$ cat src/rtl/rv_decode_stage_if.sv
// Fetch/decode/EX handshake and ID/EX control word of the RV32 decode stage.
// The master drives the instruction and EX resolution, the slave is the decode stage.
interface rv_decode_stage_if #(
    parameter int unsigned NUM_GPIO = 4
);
    logic                instr_valid;
    logic [31:0]         instr;
    logic                ex_resolve;
    logic                ctl_valid;
    logic                alusrc;
    logic                regwrite;
    logic [1:0]          regsel;
    logic [3:0]          op;
    logic [2:0]          branch;
    logic                x_ex;
    logic [1:0]          pcsrc;
    logic [NUM_GPIO-1:0] gpio_we;
    logic                illegal;
    logic                stall_fetch;

    modport master (
        output instr_valid, instr, ex_resolve,
        input  ctl_valid, alusrc, regwrite, regsel, op, branch, x_ex, pcsrc,
               gpio_we, illegal, stall_fetch
    );

    modport slave (
        input  instr_valid, instr, ex_resolve,
        output ctl_valid, alusrc, regwrite, regsel, op, branch, x_ex, pcsrc,
               gpio_we, illegal, stall_fetch
    );
endinterface

$ cat src/rtl/rv_decode_stage.sv
// Registered RV32 decode stage: combinational decoder, ID/EX control register,
// control-hazard / multiply-stall FSM and GPIO write-enable decode for csrrw.
module rv_decode_stage #(
    parameter int unsigned NUM_GPIO  = 4,
    parameter logic [11:0] GPIO_BASE = 12'h002,
    parameter int unsigned MUL_LAT   = 3
) (
    input logic              clk,
    input logic              rst_n,
    rv_decode_stage_if.slave bus
);
    localparam int unsigned          CNT_W      = $clog2(MUL_LAT) + 1;
    localparam logic [CNT_W-1:0]     CNT_LOAD   = CNT_W'(MUL_LAT - 1);
    localparam logic [CNT_W-1:0]     CNT_ONE    = CNT_W'(1);
    localparam bit                   MUL_STALLS = (MUL_LAT > 1);

    localparam logic [6:0] OPC_OP     = 7'b0110011;
    localparam logic [6:0] OPC_OP_IMM = 7'b0010011;
    localparam logic [6:0] OPC_LUI    = 7'b0110111;
    localparam logic [6:0] OPC_BRANCH = 7'b1100011;
    localparam logic [6:0] OPC_JAL    = 7'b1101111;
    localparam logic [6:0] OPC_JALR   = 7'b1100111;
    localparam logic [6:0] OPC_SYSTEM = 7'b1110011;

    typedef enum logic [3:0] {
        ALU_AND   = 4'b0000, ALU_OR   = 4'b0001, ALU_XOR  = 4'b0010,
        ALU_ADD   = 4'b0011, ALU_SUB  = 4'b0100, ALU_MUL  = 4'b0101,
        ALU_MULH  = 4'b0110, ALU_MULHU = 4'b0111, ALU_SLL = 4'b1000,
        ALU_SRL   = 4'b1001, ALU_SRA  = 4'b1011, ALU_SLT  = 4'b1100,
        ALU_SLTU  = 4'b1101
    } alu_op_t;

    typedef enum logic [1:0] {S_RUN, S_CWAIT, S_MBUSY} state_t;

    typedef struct packed {
        logic       ctl_valid;
        logic       alusrc;
        logic       regwrite;
        logic [1:0] regsel;
        alu_op_t    op;
        logic [2:0] branch;
        logic       x_ex;
        logic [1:0] pcsrc;
        logic       illegal;
    } ctl_t;

    logic [6:0]  opcode;
    logic [2:0]  funct3;
    logic [6:0]  funct7;
    logic [11:0] imm12;
    logic        unused_fields;

    assign opcode        = bus.instr[6:0];
    assign funct3        = bus.instr[14:12];
    assign funct7        = bus.instr[31:25];
    assign imm12         = bus.instr[31:20];
    assign unused_fields = ^{bus.instr[19:15], bus.instr[11:7]};

    ctl_t                dec;
    logic [NUM_GPIO-1:0] dec_gpio;
    logic                dec_ctrl;
    logic                dec_mul;
    logic                legal;

    // NOTE: every variable driven here gets a default first, so no path can infer a latch.
    always_comb begin
        dec      = '0;
        dec_gpio = '0;
        dec_ctrl = 1'b0;
        dec_mul  = 1'b0;
        legal    = 1'b1;
        unique case (opcode)
            OPC_OP: begin
                dec.regwrite = 1'b1;
                dec.regsel   = 2'b10;
                case ({funct7, funct3})
                    10'b0000000_000: dec.op = ALU_ADD;
                    10'b0100000_000: dec.op = ALU_SUB;
                    10'b0000000_111: dec.op = ALU_AND;
                    10'b0000000_110: dec.op = ALU_OR;
                    10'b0000000_100: dec.op = ALU_XOR;
                    10'b0000000_001: dec.op = ALU_SLL;
                    10'b0000000_101: dec.op = ALU_SRL;
                    10'b0100000_101: dec.op = ALU_SRA;
                    10'b0000000_010: dec.op = ALU_SLT;
                    10'b0000000_011: dec.op = ALU_SLTU;
                    10'b0000001_000: begin dec.op = ALU_MUL;   dec_mul = 1'b1; end
                    10'b0000001_001: begin dec.op = ALU_MULH;  dec_mul = 1'b1; end
                    10'b0000001_011: begin dec.op = ALU_MULHU; dec_mul = 1'b1; end
                    default:         legal = 1'b0;
                endcase
            end
            OPC_OP_IMM: begin
                dec.alusrc   = 1'b1;
                dec.regwrite = 1'b1;
                dec.regsel   = 2'b10;
                case (funct3)
                    3'b000: dec.op = ALU_ADD;
                    3'b111: dec.op = ALU_AND;
                    3'b110: dec.op = ALU_OR;
                    3'b100: dec.op = ALU_XOR;
                    3'b001: if (funct7 == 7'b0000000) dec.op = ALU_SLL; else legal = 1'b0;
                    3'b101: begin
                        if (funct7 == 7'b0000000)      dec.op = ALU_SRL;
                        else if (funct7 == 7'b0100000) dec.op = ALU_SRA;
                        else                           legal  = 1'b0;
                    end
                    default: legal = 1'b0;
                endcase
            end
            OPC_LUI: begin
                dec.regwrite = 1'b1;
                dec.regsel   = 2'b01;
            end
            OPC_BRANCH: begin
                // x_ex = 1: taken on a zero ALU result (equal, or "not less than").
                dec.pcsrc = 2'b01;
                dec_ctrl  = 1'b1;
                case (funct3)
                    3'b000:  begin dec.op = ALU_SUB;  dec.branch = 3'b000; dec.x_ex = 1'b1; end
                    3'b101:  begin dec.op = ALU_SLT;  dec.branch = 3'b001; dec.x_ex = 1'b1; end
                    3'b111:  begin dec.op = ALU_SLTU; dec.branch = 3'b010; dec.x_ex = 1'b1; end
                    3'b100:  begin dec.op = ALU_SLT;  dec.branch = 3'b011; end
                    3'b110:  begin dec.op = ALU_SLTU; dec.branch = 3'b100; end
                    default: legal = 1'b0;
                endcase
            end
            OPC_JAL: begin
                dec.op       = ALU_ADD;
                dec.pcsrc    = 2'b10;
                dec.regsel   = 2'b11;
                dec.regwrite = 1'b1;
                dec_ctrl     = 1'b1;
            end
            OPC_JALR: begin
                dec.op       = ALU_ADD;
                dec.alusrc   = 1'b1;
                dec.pcsrc    = 2'b11;
                dec.regsel   = 2'b11;
                dec.regwrite = 1'b1;
                dec_ctrl     = 1'b1;
                if (funct3 != 3'b000) legal = 1'b0;
            end
            OPC_SYSTEM: begin
                if (funct3 != 3'b001) begin
                    legal = 1'b0;
                end else if (imm12 == 12'h000) begin
                    dec.regwrite = 1'b1;
                    dec.regsel   = 2'b00;
                end else begin
                    for (int i = 0; i < int'(NUM_GPIO); i++) begin
                        if (imm12 == GPIO_BASE + 12'(i)) dec_gpio[i] = 1'b1;
                    end
                    if (dec_gpio == '0) legal = 1'b0;
                end
            end
            default: legal = 1'b0;
        endcase

        // An undecodable word collapses to a bubble flagged illegal, with no side effects.
        if (!legal) begin
            dec         = '0;
            dec.illegal = 1'b1;
            dec_gpio    = '0;
            dec_ctrl    = 1'b0;
            dec_mul     = 1'b0;
        end else begin
            dec.ctl_valid = 1'b1;
        end
    end

    state_t           state, state_n;
    logic [CNT_W-1:0] busy_cnt, busy_cnt_n;
    logic             accept;
    logic             stall;

    always_comb begin
        state_n    = state;
        busy_cnt_n = busy_cnt;
        accept     = 1'b0;
        stall      = 1'b0;
        unique case (state)
            S_RUN: begin
                accept = bus.instr_valid;
                if (bus.instr_valid && dec_ctrl) begin
                    stall   = 1'b1;
                    state_n = S_CWAIT;
                end else if (bus.instr_valid && dec_mul && MUL_STALLS) begin
                    stall      = 1'b1;
                    state_n    = S_MBUSY;
                    busy_cnt_n = CNT_LOAD;
                end
            end
            S_CWAIT: begin
                stall = 1'b1;
                if (bus.ex_resolve) state_n = S_RUN;
            end
            S_MBUSY: begin
                stall      = 1'b1;
                busy_cnt_n = busy_cnt - CNT_ONE;
                if (busy_cnt <= CNT_ONE) state_n = S_RUN;
            end
            default: state_n = S_RUN;
        endcase
    end

    // NOTE: sequential state uses non-blocking assignments so every flop samples pre-edge values.
    always_ff @(posedge clk or negedge rst_n) begin
        if (!rst_n) begin
            state    <= S_RUN;
            busy_cnt <= '0;
        end else begin
            state    <= state_n;
            busy_cnt <= busy_cnt_n;
        end
    end

    ctl_t                ctl_q;
    logic [NUM_GPIO-1:0] gpio_q;

    always_ff @(posedge clk or negedge rst_n) begin
        if (!rst_n) begin
            ctl_q  <= '0;
            gpio_q <= '0;
        end else if (accept) begin
            ctl_q  <= dec;
            gpio_q <= dec_gpio;
        end else begin
            ctl_q  <= '0;
            gpio_q <= '0;
        end
    end

    assign bus.ctl_valid   = ctl_q.ctl_valid;
    assign bus.alusrc      = ctl_q.alusrc;
    assign bus.regwrite    = ctl_q.regwrite;
    assign bus.regsel      = ctl_q.regsel;
    assign bus.op          = ctl_q.op;
    assign bus.branch      = ctl_q.branch;
    assign bus.x_ex        = ctl_q.x_ex;
    assign bus.pcsrc       = ctl_q.pcsrc;
    assign bus.gpio_we     = gpio_q;
    assign bus.illegal     = ctl_q.illegal;
    assign bus.stall_fetch = stall;
endmodule

$ cat src/flat_wrapper.sv
// flat-port wrapper written by rule: the top's interface ports become plain ports
module rv_decode_stage_flat 
#(
    parameter int unsigned NUM_GPIO  = 4,
    parameter logic [11:0] GPIO_BASE = 12'h002,
    parameter int unsigned MUL_LAT   = 3
)
  (clk, rst_n, bus_instr_valid, bus_instr, bus_ex_resolve, bus_ctl_valid, bus_alusrc, bus_regwrite, bus_regsel, bus_op, bus_branch, bus_x_ex, bus_pcsrc, bus_gpio_we, bus_illegal, bus_stall_fetch);
  rv_decode_stage_if #(.NUM_GPIO(NUM_GPIO)) bus_i ();
  input logic clk;
  input logic rst_n;
  input wire logic [$bits(bus_i.instr_valid)-1:0] bus_instr_valid;
  input wire logic [$bits(bus_i.instr)-1:0] bus_instr;
  input wire logic [$bits(bus_i.ex_resolve)-1:0] bus_ex_resolve;
  output wire logic [$bits(bus_i.ctl_valid)-1:0] bus_ctl_valid;
  output wire logic [$bits(bus_i.alusrc)-1:0] bus_alusrc;
  output wire logic [$bits(bus_i.regwrite)-1:0] bus_regwrite;
  output wire logic [$bits(bus_i.regsel)-1:0] bus_regsel;
  output wire logic [$bits(bus_i.op)-1:0] bus_op;
  output wire logic [$bits(bus_i.branch)-1:0] bus_branch;
  output wire logic [$bits(bus_i.x_ex)-1:0] bus_x_ex;
  output wire logic [$bits(bus_i.pcsrc)-1:0] bus_pcsrc;
  output wire logic [$bits(bus_i.gpio_we)-1:0] bus_gpio_we;
  output wire logic [$bits(bus_i.illegal)-1:0] bus_illegal;
  output wire logic [$bits(bus_i.stall_fetch)-1:0] bus_stall_fetch;
  assign bus_i.instr_valid = bus_instr_valid;
  assign bus_i.instr = bus_instr;
  assign bus_i.ex_resolve = bus_ex_resolve;
  assign bus_ctl_valid = bus_i.ctl_valid;
  assign bus_alusrc = bus_i.alusrc;
  assign bus_regwrite = bus_i.regwrite;
  assign bus_regsel = bus_i.regsel;
  assign bus_op = bus_i.op;
  assign bus_branch = bus_i.branch;
  assign bus_x_ex = bus_i.x_ex;
  assign bus_pcsrc = bus_i.pcsrc;
  assign bus_gpio_we = bus_i.gpio_we;
  assign bus_illegal = bus_i.illegal;
  assign bus_stall_fetch = bus_i.stall_fetch;
  rv_decode_stage #(.NUM_GPIO(NUM_GPIO), .GPIO_BASE(GPIO_BASE), .MUL_LAT(MUL_LAT)) u_core (.clk(clk), .rst_n(rst_n), .bus(bus_i));
endmodule
$ cat config.mk
export PLATFORM = asap7
export DESIGN_NAME = rv_decode_stage_flat
export DESIGN_NICKNAME = d
export VERILOG_FILES = /design/src/rtl/rv_decode_stage_if.sv /design/src/rtl/rv_decode_stage.sv /design/src/flat_wrapper.sv
export SDC_FILE = /design/constraint.sdc
export NUM_CORES = 1
export LEC_CHECK = 0
export ABC_CLOCK_PERIOD_IN_PS = 230
export BUFFER_PORTS_ARGS = -buffer_cell BUFx2_ASAP7_75t_R
export CAP_MARGIN = 20
export CORE_ASPECT_RATIO = 1.2
export CORE_MARGIN = 1
export CORE_UTILIZATION = 53
export CORNER = BC
export CTS_BUF_LIST = BUFx16f_ASAP7_75t_R
export DETAILED_ROUTE_END_ITERATION = 6
export MAX_ROUTING_LAYER = M5
export PLACE_DENSITY_LB_ADDON = 0.25
export SKIP_CTS_REPAIR_TIMING = 1
export SYNTH_ARGS = -nofsm -noshare
export SYNTH_HDL_FRONTEND = slang
export SYNTH_SLANG_ARGS = --single-unit
$ cat constraint.sdc
# times in ps, capacitances in fF
create_clock -name clk -period 230 [get_ports clk]
set_input_delay 34.5 -clock clk [delete_from_list [all_inputs] [get_ports clk]]
set_output_delay 34.5 -clock clk [all_outputs]
set_load 2 [all_outputs]
==> results of run 1 <==
## worst max-delay path by stage
stage / startpoint / to / depth (start not counted)
6_report: bus_instr[27] / bus_stall_fetch / 9
5_1_grt: bus_instr[12] / bus_stall_fetch / 8
2_1_floorplan: bus_instr[30] / bus_stall_fetch / 7
4_1_cts: bus_instr[25] / bus_stall_fetch / 8
3_5_place_dp: bus_instr[25] / bus_stall_fetch / 8
3_3_place_gp: bus_instr[25] / bus_stall_fetch / 8
## worst reg2reg max path, delay by kind of cell (launching register included)
kind                   cells  stage delay, ps
AOI/OAI and AO/OA          2              52
and+or+nand+nor            1              31
DFF                        1              62
buffers and inverters      1              19
## logic make-up (layout without fill, tap and decap cells)
kind of cell | Yosys count | in the layout | share of synthesized area (%)
other cells | 1 | 25 | 0.1768
compound gates | 40 | 40 | 18.39
buf+inv | 47 | 124 | 11.37
flops | 25 | 25 | 38.30
simple gates | 73 | 73 | 31.76
## sequential cells by signal, indices dropped and copies added, names as in the netlist
signal,flops
u_core.bus.alusrc,1
u_core.bus.branch,3
u_core.bus.ctl_valid,1
u_core.bus.gpio_we,4
u_core.bus.illegal,1
u_core.bus.op,4
u_core.bus.pcsrc,2
u_core.bus.regsel,2
u_core.bus.regwrite,1
u_core.bus.x_ex,1
u_core.busy_cnt,3
u_core.state,2
## final cells by class
type                       count  area (um2)  area share (%)
timing repair buffer          80       6.823           19.76
inverter                      40       1.837           5.321
clock buffer                   3      0.9623           2.787
tie                           25       1.094           3.167
sequential                    25       9.477           27.45
multi-input combinational    113       12.71           36.82
tap                           54       1.575           4.561
clock inverter                 1     0.04374          0.1267
## synth_stat cells, types with 2 or more instances
master	instances	area, um2
INVx1	38	1.662
DFFASRHQNx1	25	9.477
AND2x2	12	1.050
AND3x1	11	0.9623
AO21x1	10	0.8748
AND5x1	8	0.9331
OA21x2	8	0.8165
AND2x4	6	0.8748
NAND2x1	6	0.5249
OA211x2	6	0.6998
AND4x1	4	0.4082
AND4x2	4	0.4666
BUFx6f	4	0.5832
NOR2x1	4	0.3499
NOR3x1	4	0.6415
OR3x1	4	0.3499
AO221x1	3	0.4374
AO32x1	3	0.3499
AOI21x1	3	0.3499
INVx3	2	0.1458
OAI21x1	2	0.2333
OR2x2	2	0.1750
OR3x4	2	0.2624
OR4x1	2	0.2041
## metrics by stage
stage               util [%]  total power, W  hold slack, ps  cells  TNS, ps
CTS                    74.62       0.0004059           17.21    340   -10.96
detailed placement     72.40       0.0002306           47.22    336   -20.19
global route           76.26       0.0004207           16.26    341   -10.01
global placement       72.40       0.0002294           47.08    336   -14.20
finish                 76.26       0.0004085           16.11    341   -5.260
floorplan                  -       0.0001983           17.60    210        0
## layer usage
layer  GRT usage [%]  share of wire [%]
M5             2.859                4.8
M6                 -                  0
M2             13.76                 32
M7                 -                  0
M4             2.180                9.2
M3             17.95                 54
## power groups by stage
stage / clock network (W) / logic, W / registers (W)
2_1_floorplan: 0 / 0.0000669 / 0.000131
3_3_place_gp: 0 / 0.0000953 / 0.000134
3_5_place_dp: 0 / 0.0000963 / 0.000134
4_1_cts: 0.000177 / 0.0000964 / 0.000133
5_1_grt: 0.000182 / 0.000105 / 0.000134
6_report: 0.000176 / 0.000100 / 0.000133
==> reports/metrics.yaml, run 1 <==
period_share_pct: 102.3
crit_buf_inv: 3
fin_nets: 324
p_clk_share_pct: 43.0
synth-async-reset-ratio_pct: 100.0
n_antenna_cell: 0
comb_power_share_pct: 24.5
grt_max_degree: 26
yosys_warnings: 1
synth_cell_types: 37
root_buffer: "BUFx16f"
placed_cell_area_um2: 32.78
switching_share_pct: 29.83
io_pins: 57
clkTransAtPathRegs_ps: 9
outcome: "complete, but fails checks"
p_per_area_nw_per_um2: 11830
initial_core_util_pct: 54.65
min_period_ps: 235.3
maxCapViolCount: 0
cp-start-kind: "input pin"
netSwitchingPower_w: 0.0001219
worst_setup_path_end_kind: "output pin"
grt_pass1_vias: 1938
antenna_left: 0
final_common_cell: "BUFx2"
grt_usage_pct: 9.946
grt_overflow: 0
path_class: "input pin to output pin"
die_w_um: 8.237
clock-sinks: 25
reg2reg_to: "u_core.bus.regsel[1]"
slowest_delay_ps: 33
cts-htree-levels: 1
rows: 27
portBuffers: 46
wire_per_inst_um: 1.343
worst_slack_ps: -5.260
cp_top_family: "compound AO/OA/AOI/OAI gates"
worstPathMaxFanout: 5
numCtsBuffers: 3
dp_slack_ps: -9.259
internal-power_w: 0.0002866
seqPwrFrac_pct: 32.5
p_leak_nw: 19.81
first_iter_violations: 37
dr.pass1.iters: 4
hold_path.class: "input pin to async pin"
vias: 1974
crit_chain: "BUFx2 -> OR4x1 -> BUFx6f -> NOR2x1 -> AO32x1 -> OA21x2 -> OR3x4 -> OA211x2 -> BUFx3"
netlist_area_um2: 24.74
cp.arrival_ps: 201
final_cell_mix: "BUFx2 (40), INVx1 (37), BUFx3 (33)"
clk_latency_ps: 29
drive_gt1_share_pct: 47.39
routed-wl-m3_um: 246
failed_checks: "negative setup slack"
r2r_setup_slack_ps: 52
clockBufferDepth: 2
vdd_drop_max_mv: 4.012
fin_skew_ps: 1.656
postSynthCellCount: 186
dp_hpwl_um: 398.8
avgSynthCellArea_um2: 0.1330
slowest_stage: "OR3x4"
grt_pass1_wl_um: 780
vias_per_cell: 5.789
slew_violations: 0
final_area_um2: 34.53
required_ps: 196
core_um2: 45.27
routed_wl_um: 458
hold_viol_final: 0
die_area_um2: 78.12
worstMarginPinSlew_ps: 75.20
cts_tree: "done"
relSlewSlack_pct: 76.50
rr_startpoint: "u_core.state[1]"
setup_viol_count_final: 1
ys.flop_type: "DFFASRHQNx1"
seq_area_frac_synth_pct: 38.30
dieHeight_um: 9.484
r2r_cells: 4
wl_m4_um: 42
drc: 0
gp_congestion: 0.5476
ys_ff_latch: 25
area_delta_synth_final_pct: 39.54
rsz0062_at_grt: "yes"
max_freq_mhz: 4251
nFillCells: 251
m2_length_um: 147
No activity file was read; power rests on OpenSTA's default activity.
==> run 2, diff against run 1 <==
--- a/config.mk
+++ b/config.mk
@@ -16,6 +16,7 @@
 export DETAILED_ROUTE_END_ITERATION = 6
 export MAX_ROUTING_LAYER = M5
 export PLACE_DENSITY_LB_ADDON = 0.25
+export REMOVE_ABC_BUFFERS = 1
 export SKIP_CTS_REPAIR_TIMING = 1
 export SYNTH_ARGS = -nofsm -noshare
 export SYNTH_HDL_FRONTEND = slang
==> run 2 against run 1 <==
Against the previous run:
- the flow still finishes with violations (negative setup slack)
- wire length is 0.66% higher
- die area is the same
- via count is 1.4% higher
- power is 0.14% lower
- cell area decreased by 0.76%
- largest cell class unchanged
- critical path type unchanged
- worst hold slack improved by 0.15 ps
- critical endpoint unchanged
- combinational power barely moved
- non-clock buffer count grew 1
- sequential power about the same
- global-route usage decreased by 0.36 points
- sequential share of layout area grew 0.21 points
- register-to-register slack gained 5 ps
==> reports/metrics.yaml, run 2 (synthesis gave the netlist of run 1 again) <==
antenna_left: 0  # unchanged
nFillCells: 247  # -1.6%
cp_top_family: "simple AND/OR/NAND/NOR gates"
cp.arrival_ps: 202  # about the same
core_um2: 45.27  # unchanged
r2r_cells: 4  # unchanged
rows: 27  # unchanged
fin_nets: 325  # +0.31%
rr_startpoint: "u_core.state[0]"
final_util_pct: 75.68  # -0.58 points
first_iter_violations: 47  # +27%
fin_setup_tns_ps: -6.405  # -1.145 ps
period_share_pct: 102.8  # +0.50 points
setup_viol_count_final: 1  # unchanged
dp_hpwl_um: 388.7  # -2.5%
slowest_stage: "OR3x4"
cp-startpoint: "bus_instr[2]"
gp_congestion: 0.5223  # -4.6%
dp_cells: 336  # unchanged
gr-usage-m3_pct: 17.00  # -0.95 points
clkTransAtPathRegs_ps: 10  # about the same
slew_violations: 0  # unchanged
fin_skew_ps: 1.444  # -0.2119 ps
clk_latency_ps: 28  # about the same
relSlewSlack_pct: 75.72  # -0.78 points
cts-htree-levels: 1  # unchanged
clockBufferDepth: 2  # unchanged
final_common_cell: "BUFx3"
worst_setup_path_end_kind: "output pin"
area_delta_synth_final_pct: 38.48
io_pins: 57  # unchanged
dr.pass1.iters: 2  # -2
worstMarginPinSlew_ps: 77.70  # +2.499 ps
final_cell_mix: "BUFx3 (42), INVx1 (37), BUFx2 (34)"
vias_per_cell: 5.854  # +1.1%
maxCapViolCount: 0  # unchanged
vdd_drop_max_mv: 4.207  # +4.9%
worstPathMaxFanout: 3  # -2
crit_chain: "BUFx2 -> AND2x2 -> AND5x1 -> AO221x1 -> OR3x2 -> OR3x4 -> OA211x2 -> BUFx3"
grtUsagem2_pct: 14.29  # +0.53 points
grt_usage_pct: 9.589  # -0.36 points
cts_tree: "done"
p_per_area_nw_per_um2: 11910  # +0.63%
die_w_um: 8.237  # unchanged
drive_gt1_share_pct: 46.88  # -0.51 points
grt_pass1_wl_um: 760  # -2.6%
cp-start-kind: "input pin"
placed_cell_area_um2: 32.66  # -0.36%
required_ps: 196  # about the same
slowest_delay_ps: 34  # about the same
vias: 2002  # +1.4%
p_leak_nw: 19.66  # -0.76%
top_usage_layer: "M3"
initial_core_util_pct: 54.65  # unchanged
final_area_um2: 34.26  # -0.76%
r2r_setup_slack_ps: 57  # +5 ps
root_buffer: "BUFx16f"
grt_max_degree: 26  # unchanged
hold_ws_ps: 16.26  # +0.1506 ps
worst_slack_ps: -6.405  # -1.145 ps
portBuffers: 46  # unchanged
clock-sinks: 25  # unchanged
hold_viol_final: 0  # unchanged
path_class: "input pin to output pin"
rsz0062_at_grt: "yes"
die_area_um2: 78.12  # unchanged
max_freq_mhz: 4230  # -0.48%
outcome: "complete, but fails checks"
numCtsBuffers: 3  # unchanged
grt_util_m4_pct: 1.808  # -0.37 points
grt_overflow: 0  # unchanged
crit_buf_inv: 2  # -1
grt_pass1_vias: 1896  # -2.2%
min_period_ps: 236.4  # +1.145 ps
dieHeight_um: 9.484  # unchanged
wire_per_inst_um: 1.348  # +0.36%
hold_path.class: "input pin to async pin"
failed_checks: "negative setup slack"
n_antenna_cell: 0  # unchanged
final_cells: 342  # +0.29%
reg2reg_to: "u_core.bus.op[3]"
drc: 0  # unchanged
routed_wl_um: 461  # +0.66%
==> run 2: cell count changes in the layout (fill, tap and decap cells not counted) <==
cell    before  now
AND5x1       7    8
AND5x2       1    0
BUFx2       40   34
BUFx3       33   42
BUFx4f       0    3
BUFx6f       7    2
NOR2x1       3    4
NOR2x2       2    1
OR3x1        3    4
OR3x2        2    1
OR4x1        2    1
OR4x2        0    1
==> run 2: where the power goes <==
group / internal [W] / switching (W) / total [W]
sequential: 0.000115 / 0.0000169 / 0.000132
combinational: 0.0000506 / 0.0000491 / 0.0000997
clock: 0.000120 / 0.0000560 / 0.000176
total: 0.000286 / 0.000122 / 0.000408
==> run 2: worst max path at each step <==
stage / endpoint / slack, ps / cells after the start
2_1_floorplan: bus_stall_fetch / 6 / 6
3_3_place_gp: bus_stall_fetch / -13 / 8
4_1_cts: bus_stall_fetch / -15 / 8
6_report: bus_stall_fetch / -6 / 8
5_1_grt: bus_stall_fetch / -8 / 8
3_5_place_dp: bus_stall_fetch / -14 / 8
==> run 2: routing by layer <==
metal	wire length [um]	share of wire, %
M4	39	8.5
M7	0	0
M2	155	34
M6	0	0
M3	252	55
M5	14	3.0
==> run 2: layout make-up <==
type	count	area, um2	area share (%)
well taps	54	1.575	4.596
tie cells	25	1.094	3.191
clock buffers	3	0.9623	2.809
repair buffers	81	6.794	19.83
flip-flops and latches	25	9.477	27.66
multi-input cells	113	12.48	36.43
inverters	40	1.837	5.362
clock inverters	1	0.04374	0.1277
==> run 2: worst register-to-register path, stage by stage (launching register included) <==
cell and delay, ps:
DFFASRHQNx1 59, AND3x1 32, OA31x2 34, BUFx3 19
OA21x2 16
==> run 2: stage by stage <==
stage / power, W / setup WS (ps)
detailed placement: 0.0002300 / -14.42
floorplan: 0.0001914 / 6.114
global route: 0.0004189 / -8.478
global placement: 0.0002286 / -13.14
CTS: 0.0004051 / -14.70
finish: 0.0004080 / -6.405
